`config.mk`:
```
export PLATFORM = ihp-sg13g2
export DESIGN_NAME = fetch_stage
export DESIGN_NICKNAME = d
export VERILOG_FILES = /design/src/rtl/cpu_pkg.sv /design/src/rtl/fetch_fifo.sv /design/src/rtl/fetch_stage.sv
export SDC_FILE = /design/constraint.sdc
export NUM_CORES = 1
export LEC_CHECK = 0
export ABC_AREA = 1
export BUFFER_PORTS_ARGS = -buffer_cell sg13g2_buf_2
export CAP_MARGIN = 5
export CORE_MARGIN = 20
export CORE_UTILIZATION = 63
export DETAILED_ROUTE_END_ITERATION = 8
export GPL_TIMING_DRIVEN = 0
export HOLD_SLACK_MARGIN = 0.02
export PLACE_DENSITY_LB_ADDON = 0.08
export SLEW_MARGIN = 20
export SYNTH_ARGS = -nofsm -noshare
export SYNTH_HDL_FRONTEND = slang
export SYNTH_SLANG_ARGS = --single-unit
```
`constraint.sdc`:
```
create_clock -name clk -period 3.08 [get_ports clk]
set_input_delay 0.616 -clock clk [delete_from_list [all_inputs] [get_ports clk]]
set_output_delay 0.616 -clock clk [all_outputs]
set_load 0.05 [all_outputs]
```
`src/rtl/cpu_pkg.sv`:
```
// Shared types and constants for the 16-bit JPEB core: machine word, reset PC,
// fetch FIFO entry layout and the opcode encoding used by decode.
package cpu_pkg;

    typedef logic [15:0] word_t;

    localparam word_t RESET_PC_DEFAULT = 16'h0000;

    typedef struct packed {
        word_t pc;
        word_t instr;
    } fetch_entry_t;

    localparam int FETCH_ENTRY_W = $bits(fetch_entry_t);

    typedef enum logic [3:0] {
        OP_ADD  = 4'h0,
        OP_ADDI = 4'h1,
        OP_NAND = 4'h2,
        OP_LUI  = 4'h3,
        OP_SW   = 4'h4,
        OP_LW   = 4'h5,
        OP_BEQ  = 4'h6,
        OP_JALR = 4'h7
    } opcode_t;

    function automatic opcode_t opcode_of(input word_t instr);
        return opcode_t'(instr[15:12]);
    endfunction

endpackage

```
`src/rtl/fetch_fifo.sv`:
```
// Small synchronous FIFO for prefetched {pc, instr} entries; flush empties it in one cycle.
// Head is read combinationally from the entry the read pointer selects.
module fetch_fifo #(
    parameter int DEPTH = 4,
    parameter int WIDTH = 32,
    localparam int AW = $clog2(DEPTH),
    localparam int CW = $clog2(DEPTH) + 1
) (
    input  logic             clk,
    input  logic             rst,
    input  logic             flush,
    input  logic             push,
    input  logic [WIDTH-1:0] din,
    input  logic             pop,
    output logic [WIDTH-1:0] head,
    output logic [CW-1:0]    count
);

    logic [WIDTH-1:0] mem_q [DEPTH];
    logic [AW-1:0]    wr_ptr_q, wr_ptr_d;
    logic [AW-1:0]    rd_ptr_q, rd_ptr_d;
    logic [CW-1:0]    count_q, count_d;

    always_comb begin
        wr_ptr_d = wr_ptr_q;
        rd_ptr_d = rd_ptr_q;
        count_d  = count_q;
        if (flush) begin
            wr_ptr_d = '0;
            rd_ptr_d = '0;
            count_d  = '0;
        end else begin
            // Pointers are log2(DEPTH) wide, so they wrap modulo DEPTH for free.
            if (push) wr_ptr_d = wr_ptr_q + 1'b1;
            if (pop)  rd_ptr_d = rd_ptr_q + 1'b1;
            count_d = count_q + CW'(push) - CW'(pop);
        end
    end

    always_ff @(posedge clk) begin
        if (rst) begin
            wr_ptr_q <= '0;
            rd_ptr_q <= '0;
            count_q  <= '0;
        end else begin
            wr_ptr_q <= wr_ptr_d;
            rd_ptr_q <= rd_ptr_d;
            count_q  <= count_d;
        end
    end

    for (genvar gi = 0; gi < DEPTH; gi++) begin : g_entry
        always_ff @(posedge clk) begin
            if (push && !flush && wr_ptr_q == AW'(gi)) begin
                mem_q[gi] <= din;
            end
        end
    end

    assign head  = mem_q[rd_ptr_q];
    assign count = count_q;

endmodule

```
`src/rtl/fetch_stage.sv`:
```
// JPEB instruction fetch: PC, credit-based issue to sync imem, prefetch FIFO, redirect/halt.
// Define FETCH_BYPASS_EN to present a response into an empty FIFO on out_* in its arrival cycle.
module fetch_stage
    import cpu_pkg::*;
#(
    parameter int    DEPTH    = 4,
    parameter word_t RESET_PC = RESET_PC_DEFAULT
) (
    input  logic        clk,
    input  logic        rst,
    output logic [15:0] imem_addr,
    output logic        imem_ren,
    input  logic [15:0] imem_rdata,
    input  logic        redirect,
    input  logic [15:0] redirect_pc,
    input  logic        halt,
    output logic        out_valid,
    input  logic        out_ready,
    output logic [15:0] out_instr,
    output logic [15:0] out_pc
);

    localparam int CW = $clog2(DEPTH) + 1;

    word_t         fetch_pc_q, fetch_pc_d;
    word_t         issued_pc_q, issued_pc_d;
    logic          inflight_q, inflight_d;

    logic [CW-1:0] fifo_count;
    logic          fifo_empty;
    logic          fifo_push;
    logic          fifo_pop;
    fetch_entry_t  fifo_head;
    fetch_entry_t  resp_entry;
    fetch_entry_t  out_entry;
    logic [CW:0]   slots_used;

    assign fifo_empty = (fifo_count == '0);
    assign resp_entry = '{pc: issued_pc_q, instr: imem_rdata};

    // Credit counts the word already in flight so its push can never overflow.
    assign slots_used = {1'b0, fifo_count} + {{CW{1'b0}}, inflight_q};
    assign imem_ren   = !rst && !redirect && !halt && (slots_used < (CW+1)'(DEPTH));
    assign imem_addr  = fetch_pc_q;

`ifdef FETCH_BYPASS_EN
    logic bypass;
    assign bypass    = inflight_q && fifo_empty;
    assign out_valid = !fifo_empty || bypass;
    assign out_entry = bypass ? resp_entry : fifo_head;
    assign fifo_push = inflight_q && !redirect && !(bypass && out_ready);
`else
    assign out_valid = !fifo_empty;
    assign out_entry = fifo_head;
    assign fifo_push = inflight_q && !redirect;
`endif

    assign fifo_pop  = out_valid && out_ready && !fifo_empty;
    assign out_pc    = out_valid ? out_entry.pc    : 16'h0000;
    assign out_instr = out_valid ? out_entry.instr : 16'h0000;

    always_comb begin
        fetch_pc_d  = fetch_pc_q;
        issued_pc_d = issued_pc_q;
        inflight_d  = imem_ren;
        if (redirect) begin
            fetch_pc_d = redirect_pc;
        end else if (imem_ren) begin
            fetch_pc_d  = fetch_pc_q + 16'h0001;
            issued_pc_d = fetch_pc_q;
        end
    end

    always_ff @(posedge clk) begin
        if (rst) begin
            fetch_pc_q  <= RESET_PC;
            issued_pc_q <= RESET_PC;
            inflight_q  <= 1'b0;
        end else begin
            fetch_pc_q  <= fetch_pc_d;
            issued_pc_q <= issued_pc_d;
            inflight_q  <= inflight_d;
        end
    end

    fetch_fifo #(
        .DEPTH (DEPTH),
        .WIDTH (FETCH_ENTRY_W)
    ) u_fifo (
        .clk   (clk),
        .rst   (rst),
        .flush (redirect),
        .push  (fifo_push),
        .din   (resp_entry),
        .pop   (fifo_pop),
        .head  (fifo_head),
        .count (fifo_count)
    );

endmodule

```
`ihp-sg13g2_excerpts/config.mk`:
```
# From ihp-sg13g2/config.mk (excerpt)
# A value set with ?= is a default, which the design's own settings replace.
export DONT_USE_CELLS += \
sg13g2_lgcp_1 \
sg13g2_sighold \
sg13g2_slgcp_1 \
sg13g2_dfrbp_2
export IO_PLACER_V ?= Metal2
export IO_PLACER_H ?= Metal3
export MIN_ROUTING_LAYER    ?= Metal2
export MAX_ROUTING_LAYER    ?= Metal5
```
`ihp-sg13g2_excerpts/tech.lef`:
```
# From ihp-sg13g2/lef/sg13g2_tech.lef (excerpt)
LAYER Metal2
  TYPE ROUTING ;
  DIRECTION VERTICAL ;
  PITCH 0.48 ;
  WIDTH 0.20 ;
END Metal2
LAYER Metal3
  TYPE ROUTING ;
  DIRECTION HORIZONTAL ;
  PITCH 0.42 ;
  WIDTH 0.20 ;
END Metal3
LAYER Metal4
  TYPE ROUTING ;
  DIRECTION VERTICAL ;
  PITCH 0.48 ;
  WIDTH 0.20 ;
END Metal4
LAYER Metal5
  TYPE ROUTING ;
  DIRECTION HORIZONTAL ;
  PITCH 0.42 ;
  WIDTH 0.20 ;
END Metal5
# From ihp-sg13g2/lef/sg13g2_stdcell.lef (excerpt)
SITE CoreSite
  CLASS CORE ;
  SIZE 0.48 BY 3.78 ;
END CoreSite
```
`ihp-sg13g2_excerpts/setRC.tcl`:
```
# From ihp-sg13g2/setRC.tcl (excerpt)
# Resistance in kohm and capacitance in pF, per um of wire. Final timing uses extracted values instead.
set_layer_rc -layer Metal2 -resistance 2.53519E-03 -capacitance 1.69121E-04
set_layer_rc -layer Metal3 -resistance 1.54329E-03 -capacitance 1.82832E-04
set_layer_rc -layer Metal4 -resistance 6.31424E-04 -capacitance 1.66454E-04
set_layer_rc -layer Metal5 -resistance 6.84051E-04 -capacitance 8.57431E-05
set_wire_rc -signal -resistance 2.07259E-03 -capacitance 1.73072E-04
set_wire_rc -clock -resistance 2.48603E-03 -capacitance 1.44812E-04
```
`ihp-sg13g2_excerpts/cells.lib`:
```
/* Excerpt of the cell library that the flow read, with its values unchanged. It holds, for a
   selection of cell families, the type with the most instances after synthesis of the first run. It
   also covers part of the worst setup path after layout of the first run. Delay tables are given
   for some arcs of that path, cut to the rows and columns near its slews and loads. Everything else
   is left out. */
/* ihp-sg13g2/lib/sg13g2_stdcell_typ_1p20V_25C.lib */
library (sg13g2_stdcell_typ_1p20V_25C) {
  delay_model : table_lookup;
  capacitive_load_unit (1,pf);
  leakage_power_unit : "1pW";
  time_unit : "1ns";
  voltage_unit : "1V";
  nom_temperature : 25;
  nom_voltage : 1.2;
  operating_conditions (sg13g2_stdcell_typ_1p20V_25C) {
    process : 1;
    temperature : 25;
    voltage : 1.2;
  }
  lu_table_template (TIMING_DELAY_7x7ds1) {
    variable_1 : input_net_transition;
    variable_2 : total_output_net_capacitance;
  }
  cell (sg13g2_a21oi_1) {
    area : 9.072;
    cell_leakage_power : 114.477;
    pin (Y) {
      direction : "output";
      function : "!((A1*A2)+B1)";
      timing () {
        related_pin : "A1";
        timing_sense : negative_unate;
        timing_type : combinational;
        cell_rise (TIMING_DELAY_7x7ds1) {
          index_1 ("0.0186, 0.0966");
          index_2 ("0.001, 0.0234");
          values ( \
            "0.0469102, 0.178703", \
            "0.0726478, 0.211162" \
          );
        }
      }
    }
    pin (A1) {
      direction : "input";
      capacitance : 0.00301392;
    }
    pin (A2) {
      direction : "input";
      capacitance : 0.00304949;
    }
    pin (B1) {
      direction : "input";
      capacitance : 0.00287829;
    }
  }
  cell (sg13g2_buf_1) {
    area : 7.2576;
    pin (X) {
      direction : "output";
      function : "A";
      timing () {
        related_pin : "A";
        timing_sense : positive_unate;
        timing_type : combinational;
        cell_fall (TIMING_DELAY_7x7ds1) {
          index_1 ("0.0186, 0.0966");
          index_2 ("0.039, 0.0648, 0.108");
          values ( \
            "0.142774, 0.200168, 0.296146", \
            "0.177085, 0.234525, 0.330515" \
          );
        }
      }
    }
    pin (A) {
      direction : "input";
      capacitance : 0.00226339;
    }
  }
  cell (sg13g2_dfrbpq_1) {
    area : 48.9888;
    cell_leakage_power : 510.516;
    pin (Q) {
      direction : "output";
      function : "IQ";
      timing () {
        related_pin : "CLK";
        timing_sense : non_unate;
        timing_type : rising_edge;
        cell_fall (TIMING_DELAY_7x7ds1) {
          index_1 ("0.0186, 0.0966");
          index_2 ("0.001, 0.0234");
          values ( \
            "0.154285, 0.209118", \
            "0.191894, 0.246853" \
          );
        }
      }
    }
    pin (CLK) {
      direction : "input";
      capacitance : 0.00276968;
    }
    pin (D) {
      direction : "input";
      capacitance : 0.00141962;
    }
    pin (RESET_B) {
      direction : "input";
      capacitance : 0.00508666;
    }
    ff (IQ,IQN) {
      clear : "RESET_B'";
      clocked_on : "CLK";
      next_state : "D";
    }
  }
  cell (sg13g2_inv_1) {
    area : 5.4432;
    cell_leakage_power : 63.0032;
    pin (Y) {
      direction : "output";
      function : "!(A)";
      timing () {
        related_pin : "A";
        timing_sense : negative_unate;
        timing_type : combinational;
        cell_rise (TIMING_DELAY_7x7ds1) {
          index_1 ("0.0966, 0.174, 0.3294");
          index_2 ("0.001, 0.0234, 0.039");
          values ( \
            "0.0398334, 0.127379, 0.172342", \
            "0.0494593, 0.16103, 0.211237", \
            "0.06145, 0.213087, 0.276414" \
          );
        }
      }
    }
    pin (A) {
      direction : "input";
      capacitance : 0.00286745;
    }
  }
  cell (sg13g2_nand2_1) {
    area : 7.2576;
    cell_leakage_power : 81.2456;
    pin (Y) {
      direction : "output";
      function : "!(A*B)";
    }
    pin (A) {
      direction : "input";
      capacitance : 0.00288593;
    }
    pin (B) {
      direction : "input";
      capacitance : 0.00297812;
    }
  }
  cell (sg13g2_o21ai_1) {
    area : 9.072;
    cell_leakage_power : 126.64;
    pin (Y) {
      direction : "output";
      function : "!((A1+A2)*B1)";
    }
    pin (A1) {
      direction : "input";
      capacitance : 0.00337155;
    }
    pin (A2) {
      direction : "input";
      capacitance : 0.0033406;
    }
    pin (B1) {
      direction : "input";
      capacitance : 0.00320963;
    }
  }
}
```
# Word-level counts from Yosys, hierarchy flattened
# Memory sizes are Yosys's and may differ from the RTL's. A register that Yosys moved wholly into a read port is not among the register bits.
# Cells that the tools add are included.
totals:
  regBits: 40
  ram_bits: 128
  input_bits: 37
  word_cells: 64
  memories: 1
mem_list:
  columns: ["name", "depth", "width", "read_ports", "rd_ports_with_merged_regs", "write_ports", "line", "rtl"]
  rows:
  - ["u_fifo.mem_q", 4, 32, 1, 1, 1, "fetch_fifo.sv:19", "logic [WIDTH-1:0] mem_q [DEPTH];"]
classes:
  add_sub_neg: 6
  n_lt_le_gt_ge: 1
  eq_ne: 3
  muxes: 23
  n_bitwise: 1
  n_reduce_logical: 23
ops:
  columns: ["operator", "n"]
  rows:
  - ["$mux 32", 3]
  - ["$reduce_or 32->1", 3]
  - ["$mux 16", 4]
  - ["$add 16x1->16 const B", 1]
  - ["$logic_and 1x1->1", 11]
  - ["$mux 1", 11]
  - ["$mux 2", 5]
  - ["$add 2x1->2 const B", 2]
  - ["$add 3x1->4", 1]
  - ["$eq 2x2->1 const B", 2]
  - ["$logic_not 1->1", 4]
  - ["$lt 4x3->1 const B", 1]
  - ["$add 3x1->3", 1]
  - ["$logic_not 3->1", 1]
  - ["$sub 3x1->3", 1]
  - ["$eq 2x1->1 const B", 1]
  - ["$logic_not 2->1", 1]
  - ["$reduce_and 2->1", 1]
  - ["$reduce_bool 2->1", 1]
  - ["$reduce_or 2->1", 1]
  - ["$not 1->1", 1]

# Depth between registers and ports, before layout
# Gate-level depths: netlist of the first run.
logic_depth:
  word_depth: 10
  depth_mapped: 11

# Cells and area by module
# Synthesis of the first run repeated with hierarchy kept, for this count alone.
hier_totals:
  cells_unflattened: 902
  hier_area_um2: 15083.1
by_module_without_submodules:
  columns: ["mod", "instances", "cells_each", "area_per_inst_um2"]
  rows:
  - ["fetch_fifo", 1, 678, 11810.5]
  - ["fetch_stage", 1, 224, 3272.6]

# Worst setup path after synthesis of the first run
# Ideal clock, no wire load.
synth_path:
  kind: "input port to output port"
  from: "input port redirect"
  to: "output port imem_ren"
  arrival_ns: 1.551
  required_time_ns: 2.464
  path_slack_ns: 0.913
  stages: 5
  path_buffers: 2
  cell_sequence: "buf_1 nor2_1 inv_1 nor4_2 buf_1"
synth_between:
  elab_chain_cells: 4
synth_rtl:
  columns: ["element", "line", "rtl"]
  rows:
  - ["start, declared", "fetch_stage.sv:14", "input logic redirect,"]
  - ["$logic_not 1->1", "fetch_stage.sv:43", "assign imem_ren = !rst && !redirect && !halt && (slots_used < (CW+1)'(DEPTH));"]
  - ["$logic_and 1x1->1 (3 in series)", "fetch_stage.sv:43", null]
  - ["end, declared", "fetch_stage.sv:12", "output logic imem_ren,"]
# No other way between the ends.

# Use of the excerpt's cells after synthesis of the first run
synth_cell_usage:
  columns: ["cell_type", "n", "area_um2"]
  rows:
  - ["o21ai_1", 179, 1623.9]
  - ["dfrbpq_1", 170, 8328.1]
  - ["nand2_1", 146, 1059.6]
  - ["a21oi_1", 98, 889.1]
  - ["inv_1", 91, 495.3]
  - ["buf_1", 64, 464.5]
  - ["types not in the excerpt (21)", 176, 1695.9]
  - ["total", 924, 14556.4]

# Cell delays on the worst setup path of the routed design of the first run
# Loads are pin plus wire capacitance. Wire resistance can move a delay away from a plain table lookup.
layout_path_start:
  kind: "flip-flop to output port"
  launch_clock_arrival_ns: 0.3672
layout_path_arcs:
  columns: ["cell_type", "pins", "edges", "wire_delay_in_ns", "input_slew_ns", "load_pF", "cell_delay_ns", "out_arrival_ns"]
  rows:
  - ["dfrbpq_1", "CLK -> Q", "rise -> fall", 0.0000, 0.0259, 0.0028, 0.1622, 0.5294]
  - ["buf_1", "A -> X", "fall -> fall", 0.0000, 0.0193, 0.0552, 0.1776, 0.7070]
  - ["inv_1", "A -> Y", "fall -> rise", 0.0020, 0.1749, 0.0204, 0.1461, 0.8551]
  - ["buf_1", "A -> X", "rise -> rise", 0.0002, 0.1248, 0.0172, 0.1387, 0.9940]
  - ["buf_1", "A -> X", "rise -> rise", 0.0001, 0.0794, 0.0476, 0.2087, 1.2028]
  - ["buf_1", "A -> X", "rise -> rise", 0.0004, 0.1985, 0.0148, 0.1500, 1.3532]
  - ["buf_1", "A -> X", "rise -> rise", 0.0001, 0.0717, 0.0582, 0.2348, 1.5880]
  - ["o21ai_1", "A1 -> Y", "rise -> fall", 0.0007, 0.2412, 0.0063, 0.1297, 1.7184]
  - ["a21oi_1", "A1 -> Y", "fall -> rise", 0.0001, 0.0797, 0.0099, 0.1212, 1.8397]
  - ["buf_2", "A -> X", "rise -> rise", 0.0002, 0.1219, 0.0530, 0.1810, 2.0209]
layout_capture:
  arrival_ns: 2.0220
  required_time_ns: 2.4640
  path_slack_ns: 0.4420

==> results of run 1 <==
-- final timing paths --
kind                                  from                             to  slack, ns  cells after the start
max                               register                  out_instr[12]       0.44                      9
min          u_fifo.mem_q[0][13]$_DFFE_PP_  u_fifo.mem_q[0][13]$_DFFE_PP_       0.29                      2
max reg2reg      imem_addr[1]$_SDFFE_PP0P_     imem_addr[14]$_SDFFE_PP0P_       1.20                     10
min reg2reg  u_fifo.mem_q[0][13]$_DFFE_PP_  u_fifo.mem_q[0][13]$_DFFE_PP_       0.29                      2
-- power by group through the flow --
| stage | Sequential [mW] | Clock (mW) | Combinational [mW] |
|---|---|---|---|
| global placement | 3.17 | 0 | 0.256 |
| detailed placement | 3.17 | 0 | 0.273 |
| global route | 3.15 | 2.37 | 0.314 |
| floorplan | 3.18 | 0 | 0.175 |
| CTS | 3.15 | 2.27 | 0.278 |
| finish | 3.15 | 2.27 | 0.285 |
-- kinds of logic after synthesis --
logic type                Yosys count
xor gates and xnor gates            4
AOI/OAI and AO/OA                 293
other                               1
buffers and inverters             156
DFF                               170
and+or+nand+nor                   300
-- layout make-up --
| cell class | count | area (sq um) | area share, % |
|---|---|---|---|
| tie | 170 | 1230 | 6.65 |
| clock inverter | 10 | 54.4 | 0.293 |
| multi-input combinational | 597 | 5240 | 28.2 |
| clock buffer | 49 | 1500 | 8.10 |
| inverter | 91 | 495 | 2.67 |
| timing repair buffer | 147 | 1220 | 6.57 |
| sequential | 170 | 8330 | 44.9 |
| buffer | 65 | 488 | 2.63 |
-- per-layer routing --
| layer | up-vias | part of all wire [%] | track usage, % |
|---|---|---|---|
| Metal1 | 3780 | - | - |
| Metal2 | 3395 | 54 | 32.8 |
| Metal3 | 303 | 40 | 16.7 |
| Metal4 | 4 | 5.9 | 0.428 |
| Metal5 | - | 0.087 | 0 |
-- synthesized netlist by cell type (all sizes together) --
master and count:
o21ai 179, dfrbpq 170, nand2 148, a21oi 99, inv 91, nand2b 67
buf 65, nand3 43, nor2 17, a22oi 14, nor3 14, nand3b 3
xor2 3, nand4 2, nor2b 2, nor4 2, a21o 1, and2 1
or2 1, tiehi 1, xnor2 1
-- stage by stage --
| step | total power [mW] | hold slack (ns) | setup WS (ns) |
|---|---|---|---|
| after floorplan | 3.36 | 0.266 | 0.913 |
| after global placement | 3.42 | 0.275 | 0.545 |
| after detailed placement | 3.45 | 0.279 | 0.497 |
| after CTS | 5.70 | 0.287 | 0.422 |
| after global routing | 5.84 | 0.296 | 0.261 |
| final | 5.71 | 0.285 | 0.442 |
-- critical path: stages, from the launching register on --
cell	delay, ns
sg13g2_dfrbpq_1	0.16
sg13g2_buf_1	0.18
sg13g2_inv_1	0.15
sg13g2_buf_1	0.14
sg13g2_buf_1	0.21
sg13g2_buf_1	0.15
sg13g2_buf_1	0.23
sg13g2_o21ai_1	0.13
sg13g2_a21oi_1	0.12
sg13g2_buf_2	0.18
-- sequential cells by signal, indices dropped and copies added, names as in the netlist, named ones only --
register / flops
u_fifo.rd_ptr_q: 2
u_fifo.wr_ptr_q: 2
issued_pc_q: 16
u_fifo.count: 3
inflight_q: 1
u_fifo.mem_q: 128
imem_addr: 16
==> impl_results.md, run 1 <==
- Status: complete, but fails checks
- Failing checks: max-fanout violations
- Yosys top cell area share: 57.2%
- Setup TNS: 0 ns
- Number of sinks on the clock net: 170
- Max Freq: roughly 380 MHz
- Cts hold-fix bufs: 0
- Number of buffers between clock root and the deepest sink: 3
- Max-fanout violation count: 1
- Peak supply drop: 0.00362 V
- Area of the mapped netlist: around 15000 sq um
- Average instance area after synthesis: 15.8 sq um
- Max Transition Viols Final: 0
- Transition at the pin with the smallest max-transition slack: roughly 0.29 ns
- Total number of H-tree levels: 5
- Cell taking the most area after synthesis: sg13g2_dfrbpq_1
- Cell row count: 39
- TritonCTS clock tree: done
- Post-route cell area: about 19000 sq um
- Sw Pwr: about 0.94 mW
- Clock network power share: between 30 and 40%
- Max-cap violations: 0
- Total of cells resized after clock tree synthesis: 0
- Dominant combinational cell family by area after synthesis: compound AO/OA/AOI/OAI gates
- Warnings, synthesis: 1
- Top-Level Pins: 87
- Metal4 wirelength from detailed routing: ~1900 um
- Leading cell type in the layout, fill and taps excluded: sg13g2_o21ai_1
- Capturing element type of the critical path: output pin
- Total detailed-routing wirelength: between 30000 and 40000 um
- Global Route Usage Sum: 12.0%
- Final weighted congestion in routability-driven placement: 0.515
- Ratio of cells with drive above 1 in the final layout: between 10% and 20%
- Final hold violation count: 0
- Total CTS buffers: 49
- Number of DRC violations after detailed-routing iteration 0: roughly 490
- Fraction of the yosys area taken by sequential cells: 57.2%
- Area grow syn2layout: 27.5%
- Part of the total power dissipated in combinational logic: 5.0%
- Top library cells by usage in the layout, fill and taps aside: sg13g2_o21ai_1, sg13g2_dfrbpq_1, sg13g2_tiehi
- Antenna viol nets, final: 0
- Antenna fix cells: 0
- Final routed DRC violation total: 0
- Routed via count: 7482
- Setup repair after global routing missed its margin: no
- Post-route Metal2 wirelength: 17600 um
- Layout net count: roughly 1300
- Required time of the critical path: about 2.5 ns
- Mux contribution to synthesized area: 0%
- Number of antenna violations at the first check in global routing: 0
- Arrival time at the worst endpoint: around 2.0 ns
- Switching power share of the total: about 16%
- Worst clock skew on the final layout: approximately 0.0041 ns
- Via-per-instance ratio: between 5 and 6
- Worst-path maximum fanout: 8
- Fill cells: approximately 890
- Slew margin rel.: about nine tenths
- Chip Width: approximately 190 um
- Average routed wire per standard cell: around 25 um
- Core Region: about 22000 sq um
- Gate count of the mapped netlist: around 920
- Top area cells in the synthesized netlist: sg13g2_dfrbpq_1, sg13g2_o21ai_1, sg13g2_nand2_1, sg13g2_a21oi_1, sg13g2_nand2b_1
- Number of buffers added on ports: 84
- Power density over the cells: 307 nW/um^2
- Leakage power: around 360 nW
- Internal power of the cells: 4.76 mW
- Die area: between 30000 and 40000 sq um
- Final Critical Period: between 2 and 3 ns
- Initial standard-cell utilization of the core: 65.1%
- Placed cell areas: about 17000 sq um
- Worst Hold Class: register to register
- Final std cells w/o fill: around 1300
- Vias in the first global route: approximately 7500
- Synth unique cells: 27
- Die Ht: 192 um
- Insertion delay of the later-clocked pin in the worst-skew pair: 0.37 ns
- Final count of negative-setup-slack endpoints: 0
- Clock-pin slew on the worst setup and hold paths: 0.03 ns
- First-pass GRT wire length: 50500 um
- Part of the total power dissipated in sequential elements: between 50 and 60%
- Total Metal3 wirelength after detailed routing: roughly 13000 um
- Drt first pass iters: 5
- Class of the most critical setup path: register to output pin
- Setup Buffers After CTS: 0
- Pin count of the biggest net entering global routing: 17
- Simple-gate share of the synthesized area: between 10% and 20%
- Tapcells: 0
- Master cell of the clock root buffer: sg13g2_buf_8
- Seq cells post-synth: 170
- Final clock period utilization by the worst path: 85.7%
- CP Launch Type: register
- Placed cells: roughly 1200
- Post-detail-place hpwl: approximately 25000 um
- Complex-gate fraction of the synthesized area: 18.5%
- Share of the core filled with cells: about 83%
- Total overflow reported by the global router: 0
- Parity-gate share of the synthesized area counting xor and xnor cells: less than 1%
No activity file was read; power rests on OpenSTA's default activity.
==> run 2: changes to the inputs <==
Settings changed: ABC_AREA 1 to not set, CTS_CLUSTER_DIAMETER set to 80.
==> run 2 against run 1 <==
  * The flow still finishes with violations (max-fanout violations)
  * Area after synthesis down 0.20%
  * Largest power group unchanged
  * Critical path depth unchanged
  * Power down 0.95%
  * Register-to-register slack better by 0.31 ns
  * Clock power about the same
  * Largest cell class unchanged
==> impl_results.md, run 2 <==
- Commonest register cell after synthesis: sg13g2_dfrbpq_1
- Clock-pin slew on the worst setup and hold paths: 0.03 ns (about the same)
- Yosys top cell area share: 57.3% (+0.11 points)
- Hold Crit Depth: 1 (-1)
- Startpoint of the worst register-to-register path: inflight_q$_SDFF_PP0_
- Post-detail-place hpwl: 21600 um (-13%)
- Seq cells post-synth: 170 (unchanged)
- Final clock period utilization by the worst path: 86.2% (+0.53 points)
- Class of the most critical setup path: register to output pin
- Die Ht: 192 um (about the same)
- Number of DRC violations after detailed-routing iteration 0: 402 (-17%)
- Cts hold-fix bufs: 0 (unchanged)
- Global Route Usage Sum: 10.7% (-1.3 points)
- Total detailed-routing wirelength: 29200 um (-9.8%)
- Gate count of the mapped netlist: 616 (-33%)
- Leading cell type by number of instances after synthesis: sg13g2_dfrbpq_1
- Master cell of the clock root buffer: sg13g2_buf_8
- Power consumption: 5.65 mW (-0.95%)
- Routed via count: 5848 (-22%)
- Antenna fix cells: 0 (unchanged)
- Synth unique cells: 36 (+33%)
- Cell row count: 39 (unchanged)
- Number of sinks on the clock net: 170 (unchanged)
- Fraction of the yosys area taken by sequential cells: 57.3% (+0.11 points)
- Layout net count: 994 (-25%)
- Leading cell types by count after synthesis: sg13g2_dfrbpq_1, sg13g2_mux2_1, sg13g2_and2_1
- Worst-path maximum fanout: 8 (unchanged)
- Number of buffers between clock root and the deepest sink: 3 (unchanged)
- Chip Width: 192 um (about the same)
- Arrival time at the worst endpoint: 2.04 ns (+0.02 ns)
- Average routed wire per standard cell: 30.3 um (+21%)
- Leakage power: 390 nW (+9.4%)
- Placed cells: 906 (-27%)
- Setup Buffers After CTS: 0 (unchanged)
- Setup repair after global routing missed its margin: no
- Setup slack of the worst register-to-register path: 1.51 ns (+0.31 ns)
- Antenna viol nets, final: 0 (unchanged)
- Core Region: 22400 sq um (unchanged)
- Switching power share of the total: 16.0% (-0.50 points)
- Setup TNS: 0 ns (unchanged)
- Slew margin rel.: 82.5% (-6.0 points)
- Part of the total power dissipated in sequential elements: 55.2% (about the same)
- Vias in the first global route: 6112 (-18%)
- Max-cap violations: 0 (unchanged)
- Part of the total power dissipated in combinational logic: 4.2% (-0.8 points)
- Total CTS buffers: 49 (unchanged)
- Failing checks: max-fanout violations
- CP Launch Type: register
- Hold Startpoint: u_fifo.mem_q[2][18]$_DFFE_PP_
- Max Freq: 377 MHz (-0.62%)
- Insertion delay of the later-clocked pin in the worst-skew pair: 0.38 ns (about the same)
- Tapcells: 0 (unchanged)
- Warnings, synthesis: 1 (unchanged)
- Max-fanout violation count: 1 (unchanged)
- Area of the mapped netlist: 14500 sq um (-0.20%)
- Internal power of the cells: 4.75 mW (-0.35%)
- FF-to-FF path depth: 7 (-3)
- Worst-case hold path end point: u_fifo.mem_q[2][18]$_DFFE_PP_
- Status: complete, but fails checks
- Average instance area after synthesis: 23.6 sq um (+50%)
- Max Transition Viols Final: 0 (unchanged)
- Via-per-instance ratio: 6.06 (+5.2%)
- Worst path setup slack after routing: 0.426 ns (-0.0164 ns)
- Pin count of the biggest net entering global routing: 17 (unchanged)
- Ratio of cells with drive above 1 in the final layout: 16.8% (+5.8 points)
- First-pass GRT wire length: 44200 um (-12%)
- Top library cells by usage in the layout, fill and taps aside: sg13g2_dfrbpq_1, sg13g2_tiehi, sg13g2_mux2_1
- Final weighted congestion in routability-driven placement: 0.527 (+2.3%)
- Dpl ws: 0.765 ns (+0.268 ns)
- Power density over the cells: 308 nW/um^2 (+0.23%)
- Worst Hold Class: register to register
- Number of flip-flops under the largest register name: 128 (unchanged)
- Number of antenna violations at the first check in global routing: 0 (unchanged)
- Final hold violation count: 0 (unchanged)
- Top-Level Pins: 87 (unchanged)
- Number of buffers added on ports: 84 (unchanged)
- Clock network power share: 40.6% (+0.8 points)
- Capturing element type of the critical path: output pin
- Total of cells resized after clock tree synthesis: 0 (unchanged)
- Die area: 36800 sq um (-0.16%)
- Area grow syn2layout: 26.3%
- Drt first pass iters: 4 (-1)
- Final Critical Period: 2.65 ns (+0.0164 ns)
- Worst reg2reg endpoint: u_fifo.mem_q[3][27]$_DFFE_PP_
- Sw Pwr: 0.903 mW (-4.0%)
- Final routed DRC violation total: 0 (unchanged)
- Final count of negative-setup-slack endpoints: 0 (unchanged)
- Cell taking the most area after synthesis: sg13g2_dfrbpq_1
- Transition at the pin with the smallest max-transition slack: 0.438 ns (+0.151 ns)
- Worst clock skew on the final layout: 0.0148 ns (+0.0108 ns)
- Total overflow reported by the global router: 0 (unchanged)
- Top area cells in the synthesized netlist: sg13g2_dfrbpq_1, sg13g2_mux2_1, sg13g2_mux4_1, sg13g2_and2_1, sg13g2_a21oi_1
- Final std cells w/o fill: 965 (-26%)
- Total number of H-tree levels: 5 (unchanged)
- TritonCTS clock tree: done
- Peak supply drop: 0.00314 V (-13%)
- Hold slack: 0.315 ns (+0.0297 ns)
- Required time of the critical path: 2.46 ns (about the same)
- Top reg by flops: u_fifo.mem_q
- Initial standard-cell utilization of the core: 65.0% (-0.13 points)
## run 2: cell count changes after synthesis, sizes merged, moves of 5 or more
cell	change
a21oi	-65
mux4	+32
o21ai	-168
nand2	-116
mux2	+131
buf	-13
nor3	-5
nor2b	+5
nand3	-27
inv	-80
nand2b	-64
nor4	+6
and3	+8
and2	+35
## run 2: through the flow
| step | util (%) | instance area, sq um |
|---|---|---|
| final | 82.0 | 18300 |
| after CTS | 82.0 | 18300 |
| after floorplan | - | 15800 |
| after global routing | 82.0 | 18300 |
| after detailed placement | 75.1 | 16800 |
| after global placement | 73.9 | 16500 |
## run 2: worst max-delay path, cell delays in order (launching register included)
cell and delay [ns]:
sg13g2_dfrbpq_1 0.17, sg13g2_buf_1 0.11, sg13g2_buf_1 0.19, sg13g2_or3_1 0.14, sg13g2_buf_1 0.11, sg13g2_buf_1 0.25
sg13g2_buf_1 0.19, sg13g2_buf_1 0.20, sg13g2_and2_1 0.15, sg13g2_buf_2 0.16
## run 2: worst max-delay path by stage
stage                                    start         to  slack (ns)  cells past startpoint
floorplan                             redirect   imem_ren        1.21                      5
global placement                      redirect   imem_ren        0.90                      6
detailed placement  u_fifo.count[1]$_SDFF_PP0_  out_pc[9]        0.76                      9
CTS                 u_fifo.count[1]$_SDFF_PP0_  out_pc[9]        0.35                      9
global route        u_fifo.count[1]$_SDFF_PP0_  out_pc[9]        0.24                      9
finish              u_fifo.count[1]$_SDFF_PP0_  out_pc[9]        0.43                      9
## run 2: layer usage
layer | routed length, um | GRT usage [%] | vias up
Metal1 | - | - | 2928
Metal2 | 16500 | 29.1 | 2746
Metal3 | 11700 | 15.2 | 174
Metal5 | 0 | 0 | -
Metal4 | 959 | 0.122 | 0
## run 2: area by class of cell
cell class | instances | area (sq um)
plain buffers | 52 | 430
clock buffers | 49 | 1500
clock inverters | 10 | 54.4
fillers | 777 | 4020
inverters | 11 | 61.7
multi-input cells | 382 | 5700
flip-flops and latches | 170 | 8330
tie cells | 170 | 1230
repair buffers | 121 | 1030
## run 2: cells by family after synthesis
kind of cell / after synthesis / synth area share [%]
other cells: 1 / 0.0500
xor+xnor: 5 / 0.500
flops: 170 / 57.3
simple gates: 155 / 10.0
compound gates: 59 / 3.96
buf+inv: 63 / 3.38
mux: 163 / 24.8
## run 2: power groups by stage
stage | Combinational, mW | Sequential, mW | Clock, mW
2_1_floorplan | 0.147 | 3.15 | 0
3_3_place_gp | 0.214 | 3.14 | 0
3_5_place_dp | 0.227 | 3.14 | 0
4_1_cts | 0.230 | 3.12 | 2.30
5_1_grt | 0.255 | 3.12 | 2.41
6_report | 0.237 | 3.12 | 2.29
==> run 3: changes to the inputs <==
Settings changed: CAP_MARGIN 5 to 20, RECOVER_POWER set to 25, SETUP_SLACK_MARGIN set to 0.3.
==> run 3 against run 2 <==
  * Power hardly changed
  * Worst setup slack lost 0.11 ns
  * The run still ends with max-fanout violations unresolved
  * Clock skew about the same
  * Count of clock-buffer cells in the layout is the same
  * Clock power hardly changed
==> impl_results.md, run 3 (synthesis gave the netlist of run 2 again) <==
- Status: complete, but fails checks
- Failing checks: max-fanout violations
- Total overflow reported by the global router: 0 (unchanged)
- Routed via count: 5851 (+0.051%)
- Number of buffers added on ports: 84 (unchanged)
- Number of flip-flops under the largest register name: 128 (unchanged)
- Final Critical Period: 2.77 ns (+0.114 ns)
- CP Launch Type: input pin
- Vias in the first global route: 6112 (unchanged)
- Antenna viol nets, final: 0 (unchanged)
- Via-per-instance ratio: 6.06 (about the same)
- Setup TNS: 0 ns (unchanged)
- Clock-pin slew on the worst setup and hold paths: 0.03 ns (about the same)
- Transition at the pin with the smallest max-transition slack: 0.460 ns (+0.0220 ns)
- Final routed DRC violation total: 0 (unchanged)
- Chip Width: 192 um (unchanged)
- Core Region: 22400 sq um (unchanged)
- Worst Hold Class: register to register
- Setup slack of the worst register-to-register path: 1.22 ns (-0.29 ns)
- Leakage power: 390 nW (about the same)
- Class of the most critical setup path: input pin to output pin
- Capturing element type of the critical path: output pin
- Max Freq: 361 MHz (-4.1%)
- Layout net count: 994 (unchanged)
- Die Ht: 192 um (unchanged)
- Die area: 36800 sq um (unchanged)
- Ratio of cells with drive above 1 in the final layout: 13.8% (-3.0 points)
- Initial standard-cell utilization of the core: 65.0% (unchanged)
- Number of DRC violations after detailed-routing iteration 0: 379 (-5.7%)
- Worst clock skew on the final layout: 0.0149 ns (+0.000116 ns)
- First-pass GRT wire length: 44200 um (unchanged)
- Slew margin rel.: 81.7% (-0.88 points)
- Max-fanout violation count: 1 (unchanged)
- Final count of negative-setup-slack endpoints: 0 (unchanged)
- Worst path setup slack after routing: 0.311 ns (-0.114 ns)
- Hold Startpoint: u_fifo.mem_q[2][18]$_DFFE_PP_
- Pin count of the biggest net entering global routing: 17 (unchanged)
- Max-cap violations: 0 (unchanged)
- Total CTS buffers: 49 (unchanged)
- Setup repair after global routing missed its margin: no
- Worst-path maximum fanout: 8 (unchanged)
- Register cell area after layout: 8330 sq um (unchanged)
- Post-route cell area: 18300 sq um (-0.45%)
- Insertion delay of the later-clocked pin in the worst-skew pair: 0.38 ns (about the same)
- Number of antenna violations at the first check in global routing: 0 (unchanged)
- Average routed wire per standard cell: 30.3 um (+0.11%)
- Power density over the cells: 309 nW/um^2 (+0.40%)
- Tapcells: 0 (unchanged)
- Total detailed-routing wirelength: 29200 um (+0.11%)
- Final weighted congestion in routability-driven placement: 0.527 (unchanged)
- Share of the core filled with cells: 81.7% (-0.37 points)
- Fill cells: 795 (+2.3%)
- Cell row count: 39 (unchanged)
- Global Route Usage Sum: 10.7% (unchanged)
- Final clock period utilization by the worst path: 89.9% (+3.7 points)
- Hold Crit Depth: 1 (unchanged)
- Drt first pass iters: 5 (+1)
- Top-Level Pins: 87 (unchanged)
- Final hold violation count: 0 (unchanged)
- Arrival time at the worst endpoint: 2.15 ns (+0.11 ns)
- Worst-case hold path end point: u_fifo.mem_q[2][18]$_DFFE_PP_
- Max Transition Viols Final: 0 (unchanged)
- Post-detail-place hpwl: 21600 um (unchanged)
- Master cell of the clock root buffer: sg13g2_buf_8
- Number of buffers between clock root and the deepest sink: 3 (unchanged)
- Top reg by flops: u_fifo.mem_q
- Startpoint of the worst register-to-register path: u_fifo.count[2]$_SDFF_PP0_
- Peak supply drop: 0.00314 V (+0.26%)
- Antenna fix cells: 0 (unchanged)
- FF-to-FF path depth: 8 (+1)
- Number of sinks on the clock net: 170 (unchanged)
- Setup Buffers After CTS: 0 (unchanged)
- Placed cell areas: 16800 sq um (unchanged)
- Required time of the critical path: 2.46 ns (about the same)
- Area grow syn2layout: 25.7%
- Multi-input logic area: 5680 sq um (-0.45%)
- Worst reg2reg endpoint: issued_pc_q[11]$_SDFFE_PP0P_
- TritonCTS clock tree: done
- Dpl ws: 0.765 ns (unchanged)
- Total number of H-tree levels: 5 (unchanged)
- Top library cells by usage in the layout, fill and taps aside: sg13g2_dfrbpq_1, sg13g2_tiehi, sg13g2_mux2_1
- Hold slack: 0.315 ns (-0.000109 ns)
[run 3: timing repair]
| item | 4_1_cts | 5_1_grt |
|---|---|---|
| resized for setup | 0 | 1 |
| endpoints found under the setup margin | 0 | 16 |
| hold buffers | 0 | 0 |
[run 3: area by class of cell]
type                       count  area share, %
sequential                   170           45.6
multi-input combinational    382           31.1
clock buffer                  49           8.24
tie                          170           6.76
timing repair buffer         121           5.54
buffer                        52           2.16
inverter                      11          0.328
clock inverter                10          0.298
[run 3: worst max-delay path: stages]
cell	delay [ns]
sg13g2_buf_1	0.08
sg13g2_buf_1	0.16
sg13g2_nor4_1	0.43
sg13g2_nand2_1	0.32
sg13g2_inv_1	0.20
sg13g2_buf_1	0.16
sg13g2_buf_2	0.17
[run 3: how the worst max path moves through the flow]
stage                      to  depth (start not counted)                        from  slack (ns)
global route         imem_ren                          7                    redirect        0.24
detailed placement  out_pc[9]                          9  u_fifo.count[1]$_SDFF_PP0_        0.76
global placement     imem_ren                          6                    redirect        0.90
floorplan            imem_ren                          5                    redirect        1.21
CTS                 out_pc[9]                          9  u_fifo.count[1]$_SDFF_PP0_        0.35
finish               imem_ren                          7                    redirect        0.31
[run 3: per-layer routing]
metal | global-route usage [%] | vias to the layer above | wire [um]
Metal5 | 0 | - | 5
Metal4 | 0.122 | 2 | 1060
Metal3 | 15.2 | 183 | 11800
Metal2 | 29.1 | 2735 | 16400
Metal1 | - | 2931 | -
[run 3: through the flow]
| stage | power [mW] | cells |
|---|---|---|
| after floorplan | 3.30 | 785 |
| after global placement | 3.35 | 869 |
| after detailed placement | 3.37 | 906 |
| after CTS | 5.65 | 965 |
| after global routing | 5.79 | 965 |
| final | 5.65 | 965 |
[run 3: where the power goes]
group,switching [mW],total (mW),internal (mW)
sequential,0.0355,3.12,3.08
clock,0.743,2.29,1.55
combinational,0.125,0.234,0.109
total,0.903,5.65,4.74
